<file path="src/rtl/cache_pkg.sv">
// cache_pkg: shared widths, FSM state type and address field helpers for the cache
package cache_pkg;
  localparam int ADDR_W = 10;
  localparam int DATA_W = 32;
  localparam int INDEX_W = 2;
  localparam int OFFSET_W = 2;
  localparam int BYTE_W = 2;
  localparam int TAG_W = ADDR_W - INDEX_W - OFFSET_W - BYTE_W;
  localparam int BLOCK_W = 4 * DATA_W;
  localparam int BLK_ADDR_W = TAG_W + INDEX_W;
  localparam int LINES = 1 << INDEX_W;
  typedef enum logic [1:0] {COMPARE, WRITEBACK, ALLOCATE} state_t;
  function automatic logic [TAG_W-1:0] addr_tag(input logic [ADDR_W-1:0] a);
    return a[ADDR_W-1 -: TAG_W];
  endfunction
  function automatic logic [INDEX_W-1:0] addr_idx(input logic [ADDR_W-1:0] a);
    return a[BYTE_W+OFFSET_W +: INDEX_W];
  endfunction
  function automatic logic [OFFSET_W-1:0] addr_word(input logic [ADDR_W-1:0] a);
    return a[BYTE_W +: OFFSET_W];
  endfunction
endpackage

</file>
<file path="src/rtl/cache_line_array.sv">
// cache_line_array: valid/dirty/tag/data storage; async read by rd_idx, sync word write (sets dirty), block fill (tag/valid, clears dirty), dirty clear
module cache_line_array
  import cache_pkg::*;
(
  input  logic                clock,
  input  logic                reset,
  input  logic [INDEX_W-1:0]  rd_idx,
  output logic                rd_valid,
  output logic                rd_dirty,
  output logic [TAG_W-1:0]    rd_tag,
  output logic [BLOCK_W-1:0]  rd_line,
  input  logic                wr_en,
  input  logic [INDEX_W-1:0]  wr_idx,
  input  logic [OFFSET_W-1:0] wr_word,
  input  logic [DATA_W-1:0]   wr_data,
  input  logic                fill_en,
  input  logic [INDEX_W-1:0]  fill_idx,
  input  logic [TAG_W-1:0]    fill_tag,
  input  logic [BLOCK_W-1:0]  fill_data,
  input  logic                clr_en,
  input  logic [INDEX_W-1:0]  clr_idx
);
  logic [LINES-1:0] valid_q, valid_d, dirty_q, dirty_d;
  logic [TAG_W-1:0] tag_q [LINES];
  logic [TAG_W-1:0] tag_d [LINES];
  logic [BLOCK_W-1:0] data_q [LINES];
  logic [BLOCK_W-1:0] data_d [LINES];
  assign rd_valid = valid_q[rd_idx];
  assign rd_dirty = dirty_q[rd_idx];
  assign rd_tag = tag_q[rd_idx];
  assign rd_line = data_q[rd_idx];
  always_comb begin
    valid_d = valid_q;
    dirty_d = dirty_q;
    tag_d = tag_q;
    data_d = data_q;
    if (wr_en) begin
      data_d[wr_idx][wr_word*DATA_W +: DATA_W] = wr_data;
      dirty_d[wr_idx] = 1'b1;
    end
    if (fill_en) begin
      data_d[fill_idx] = fill_data;
      tag_d[fill_idx] = fill_tag;
      valid_d[fill_idx] = 1'b1;
      dirty_d[fill_idx] = 1'b0;
    end
    if (clr_en) dirty_d[clr_idx] = 1'b0;
  end
  always_ff @(posedge clock) begin
    valid_q <= reset ? '0 : valid_d;
    dirty_q <= reset ? '0 : dirty_d;
    tag_q <= tag_d;
    data_q <= data_d;
  end
endmodule

</file>
<file path="src/rtl/cache_controller.sv">
// cache_controller: direct-mapped write-back cache; CPU read/write/Address/Write_Data -> rData/hit, block port mem_read/mem_write/mem_block_addr/mem_wdata <- mem_rdata/mem_ready
module cache_controller
  import cache_pkg::*;
(
  input  logic                  clock,
  input  logic                  reset,
  input  logic                  read,
  input  logic                  write,
  input  logic [ADDR_W-1:0]     Address,
  input  logic [DATA_W-1:0]     Write_Data,
  output logic [DATA_W-1:0]     rData,
  output logic                  hit,
  output logic                  mem_read,
  output logic                  mem_write,
  output logic [BLK_ADDR_W-1:0] mem_block_addr,
  output logic [BLOCK_W-1:0]    mem_wdata,
  input  logic [BLOCK_W-1:0]    mem_rdata,
  input  logic                  mem_ready
);
  state_t state_q, state_d;
  logic [INDEX_W-1:0] idx_q, idx_d, idx, rd_idx;
  logic [BLK_ADDR_W-1:0] victim_q, victim_d, req_q, req_d;
  logic [TAG_W-1:0] tag, rd_tag;
  logic rd_valid, rd_dirty, req;
  logic [BLOCK_W-1:0] rd_line;
  assign idx = addr_idx(Address);
  assign tag = addr_tag(Address);
  assign rd_idx = state_q == COMPARE ? idx : idx_q;
  cache_line_array u_array (
    .clock     (clock),
    .reset     (reset),
    .rd_idx    (rd_idx),
    .rd_valid  (rd_valid),
    .rd_dirty  (rd_dirty),
    .rd_tag    (rd_tag),
    .rd_line   (rd_line),
    .wr_en     (hit & write),
    .wr_idx    (idx),
    .wr_word   (addr_word(Address)),
    .wr_data   (Write_Data),
    .fill_en   (mem_read & mem_ready),
    .fill_idx  (idx_q),
    .fill_tag  (req_q[INDEX_W +: TAG_W]),
    .fill_data (mem_rdata),
    .clr_en    (mem_write & mem_ready),
    .clr_idx   (idx_q)
  );
  always_comb begin
    req = read | write;
    hit = state_q == COMPARE && req && rd_valid && rd_tag == tag;
    rData = hit && read ? rd_line[addr_word(Address)*DATA_W +: DATA_W] : '0;
    mem_write = state_q == WRITEBACK;
    mem_read = state_q == ALLOCATE;
    mem_block_addr = mem_write ? victim_q : mem_read ? req_q : '0;
    mem_wdata = mem_write ? rd_line : '0;
    state_d = state_q;
    idx_d = idx_q;
    victim_d = victim_q;
    req_d = req_q;
    if (state_q == COMPARE && req && !hit) begin
      idx_d = idx;
      victim_d = {rd_tag, idx};
      req_d = {tag, idx};
      state_d = rd_valid && rd_dirty ? WRITEBACK : ALLOCATE;
    end
    if (mem_write && mem_ready) state_d = ALLOCATE;
    if (mem_read && mem_ready) state_d = COMPARE;
  end
  always_ff @(posedge clock) begin
    state_q <= reset ? COMPARE : state_d;
    idx_q <= idx_d;
    victim_q <= victim_d;
    req_q <= req_d;
  end
endmodule

</file>
<file path="config.mk">
export PLATFORM = ihp-sg13g2
export DESIGN_NAME = cache_controller
export DESIGN_NICKNAME = d
export VERILOG_FILES = /design/src/rtl/cache_pkg.sv /design/src/rtl/cache_line_array.sv /design/src/rtl/cache_controller.sv
export SDC_FILE = /design/constraint.sdc
export NUM_CORES = 2
export LEC_CHECK = 0
export CORE_UTILIZATION = 69
export CTS_CLUSTER_DIAMETER = 200
export CTS_CLUSTER_SIZE = 8
export DETAILED_ROUTE_END_ITERATION = 10
export DONT_BUFFER_PORTS = 1
export HOLD_SLACK_MARGIN = 0.1
export PLACE_DENSITY_LB_ADDON = 0.15
export RECOVER_POWER = 50
export SLEW_MARGIN = 5
export SYNTH_ARGS = -nofsm -noshare
export SYNTH_HDL_FRONTEND = slang
export SYNTH_SLANG_ARGS = --single-unit
</file>
<file path="constraint.sdc">
create_clock -name clock -period 4.15 [get_ports clock]
set_clock_uncertainty 0.2 [all_clocks]
set_input_delay 0.415 -clock clock [delete_from_list [all_inputs] [get_ports clock]]
set_output_delay 0.415 -clock clock [all_outputs]
set_load 0.005 [all_outputs]
</file>
==> results summary <==
The post-synthesis instance total is around 3.7k. The number of routed nets with antenna violations is 0. The max-fanout violation count came out at 1. Clock tree synthesis selected as its root buffer the cell sg13g2_buf_16. Setup violations remaining at the end of the flow were counted as 0.

By startpoint and endpoint, the worst setup path is classified as reg -> reg. The first detailed-routing pass took 7 iterations. The placed wire-length estimate is about 140000 um. The biggest area contributor in the post-synthesis netlist is sg13g2_dfrbpq_1. The synthesis-to-finish area growth came out at 21.2%. The count of H-tree levels built during CTS is 4. The largest net degree at the start of global routing came out at 46. The tap cell count is 0. The aggregate global routing overflow is 0. The via count of the first global-routing pass is about 34k. Of the post-synthesis cell area, the dominant cell type holds a little over two fifths. After detailed routing, the total wire length is between 200000 and 250000 um. The minimum clock period after layout is around 4.0 ns. The average footprint of a synthesized cell came out at ~16 um^2. The number of clock sinks seen by CTS came out at around 550. The clock-pin transition on the worst setup and hold timing paths came out at approximately 0.030 ns.

The critical path data arrival time came out at 4.03 ns. The slew at the pin closest to its max-slew limit came out at between 0.9 and 1 ns. Max-cap violations in this run came to 0. In this run the worst path has a maximum fanout of 8.

The average wire per cell in the routed design is roughly 45 um. The number of buffer cells added on primary ports is 0. Among all flip-flop cells after synthesis, the most frequent one is sg13g2_dfrbpq_1. The number of CTS-inserted buffers came out at 86. The die width came out at around 330 um. In the global route stage, overall resource usage came out at roughly a quarter.

IR analysis of the VDD net gives a maximum drop of 9170 uV. The flow ran to the end, but the final reports show violations. The clock latency at the later pin of the worst-skew pair is 0.36 ns. The maximum count of clock buffers along a single path came out at 3. After floorplanning, the core was divided into 78 placement rows. Yosys instantiated no cell more often than sg13g2_and2_1. The region available for standard cell placement spans between 80000 and 90000 um^2. The final worst-path cycle share is a little under 100%. The first-pass GRT wire length came out at about 290000 um. The initial antenna violation count came to 12.

The commonest cells after synthesis are sg13g2_and2_1 (651), sg13g2_dfrbpq_1 (548), sg13g2_a21oi_1 (513), sg13g2_o21ai_1 (513), sg13g2_a22oi_1 (512). The required time at the worst-slack endpoint is 4.17 ns. The delay contributed by the slowest stage of the critical path is between 0.3 and 0.4 ns. The worst relative slew slack came out at around three fifths.

The slowest stage of the critical path belongs to the cell sg13g2_dlygate4sd3_1. The setup slack after layout came out at ~0.13 ns. The count of different cell masters after synthesis came out at 27. The cell repeated most along the worst path is sg13g2_buf_1. The share of layout cells above drive strength 1 is 2.36%. The final reports fail on fanout limit. The placer congestion estimate is between 0.5 and 0.6. The power density over cell area came out at 282 nW/um^2. In this run the static leakage power is 1470 nW.

The number of hold violations in the final report came out at 0. The sequential element share of the synthesized area is between 40% and 50%. Adding up every negative setup slack in the final design gives 0 ns.

For this run, the post-layout net count is roughly 4.9k. The routed via count came out at between 30k and 40k. Dividing the detail-routed via count by the number of cells gives approximately 7.9. Yosys attributes the largest share of cell area to sg13g2_dfrbpq_1 (44%), sg13g2_mux4_1 (10%), sg13g2_and2_1 (9.6%). The number of max-slew violations in the final report was 0. The pre-CTS setup slack came out at ~0.65 ns.

The number of cells traversed by the worst hold path is 2. The number of cells on the worst reg-to-reg path is 16. STA classifies the critical path endpoint as a flip-flop. The starting density of the core came out at a little over two thirds.

The initial DRC count is approximately 5.2k. TritonCTS built the clock tree. The number of DRC violations after detailed routing came out at 0. The count of state elements after synthesis is about 550. The maximum clock frequency came out at about 250 MHz. STA classifies the critical path startpoint as a flip-flop.

The cell area that synthesis handed to floorplanning was 61200 um^2. The total design power is roughly 0.021 W. For this run, the number of Yosys warnings is 1.

Traced cell by cell, the critical path runs through nor2_2 > mux2_1 > buf_2 > buf_1 > mux2_1 > mux4_1 > and4_2 > buf_2 > buf_1 > buf_1 > buf_1 > buf_1 > buf_1 > a21oi_1 > a22oi_1 > dlygate4sd3_1. In this run the count of I/O pins placed on the die edge is 344. In this run the worst hold path is classified as reg -> reg. Measured along the y axis, the die boundary spans roughly 330 um. The die area came out at 111000 um^2.
-- flip-flops by register name, summed over array words and instances, names as in the netlist --
| register | count |
|---|---|
| u_array.tag_q | 16 |
| req_q | 4 |
| u_array.dirty_q | 4 |
| state_q | 2 |
| idx_q | 1 |
| victim_q | 5 |
| u_array.valid_q | 4 |
| u_array.data_q | 512 |
-- critical path, delay by kind of cell, from the launching register on --
kind / cells / cell delay, ns
compound gates: 2 / 0.23
buf+inv: 9 / 2.08
flops: 1 / 0.22
mux: 3 / 0.69
simple gates: 2 / 0.49
-- metrics by stage --
step	area, um^2	hold WS (ns)	util (%)	instances
after floorplan	65200	0.0736	-	4271
after global placement	64600	0.0880	73.6	4310
after detailed placement	64600	0.0916	73.6	4310
after CTS	73000	0.100	83.2	4655
after global routing	74100	0.0886	84.4	4784
final	74200	0.102	84.6	4810
-- layout by cell type, fill, tap and decap left out, drive strengths merged, types with 3 or more instances in the layout --
master       synthesis  routed
nor4                 6       6
and2               651     651
o21ai              513     513
nand3               25      25
nor2                15      15
nor2b               40      40
inv                141     142
buf                511     663
mux4               166     166
nand2               16      16
a221oi               5       5
antennanp            0     111
nor3                 9       9
a21oi              513     513
nand2b               5       5
dlygate4sd3          0     275
mux2                32      32
a22oi              512     512
xnor2                3       3
dfrbpq             548     548
nand4                9       9
tiehi                1     548
-- kinds of logic after synthesis --
group / Yosys count / share of synthesized area [%]
AO/OA/AOI/OAI: 1543 / 24.4
flip-flops: 548 / 43.9
AND/OR/NAND/NOR: 779 / 11.5
XOR/XNOR: 3 / 0.0711
other: 1 / 0.0119
multiplexers: 198 / 11.3
buffers and inverters: 652 / 8.86
-- power breakdown --
group | internal [W] | switching (W)
clock | 0.00339 | 0.00175
combinational | 0.00205 | 0.00255
sequential | 0.0102 | 0.000982
total | 0.0157 | 0.00528
-- final timing paths --
kind	startpoint	end	slack (ns)
hold / removal	u_array.data_q[367]	u_array.data_q[367]	0.10
setup / recovery	state_q[1]	u_array.data_q[230]	0.13
setup reg to reg	state_q[1]	u_array.data_q[230]	0.13
hold reg to reg	u_array.data_q[367]	u_array.data_q[367]	0.10
-- cell type report --
type,instances,area (um^2)
timing repair buffer,841,8640
multi-input combinational,2523,29000
antenna,111,604
sequential,548,26800
fill,2911,13500
inverter,141,767
clock inverter,1,10.9
tie,548,3980
clock buffer,97,4400
-- per-layer routing --
metal	GRT usage, %	vias up	wire [um]
Metal3	35.8	4190	91300
Metal2	51.7	17900	82000
Metal1	-	15500	-
Metal5	1.10	-	5290
Metal4	7.14	398	37700
-- repair_timing --
| action | CTS | global route |
|---|---|---|
| endpoints found under the setup margin | 0 | 11 |
| hold buffers | 247 | 28 |
| gates resized for setup | 0 | 1 |
| setup buffers | 0 | 2 |
| endpoints found under the hold margin | 528 | 52 |
Power figures use the tool's default switching activity.
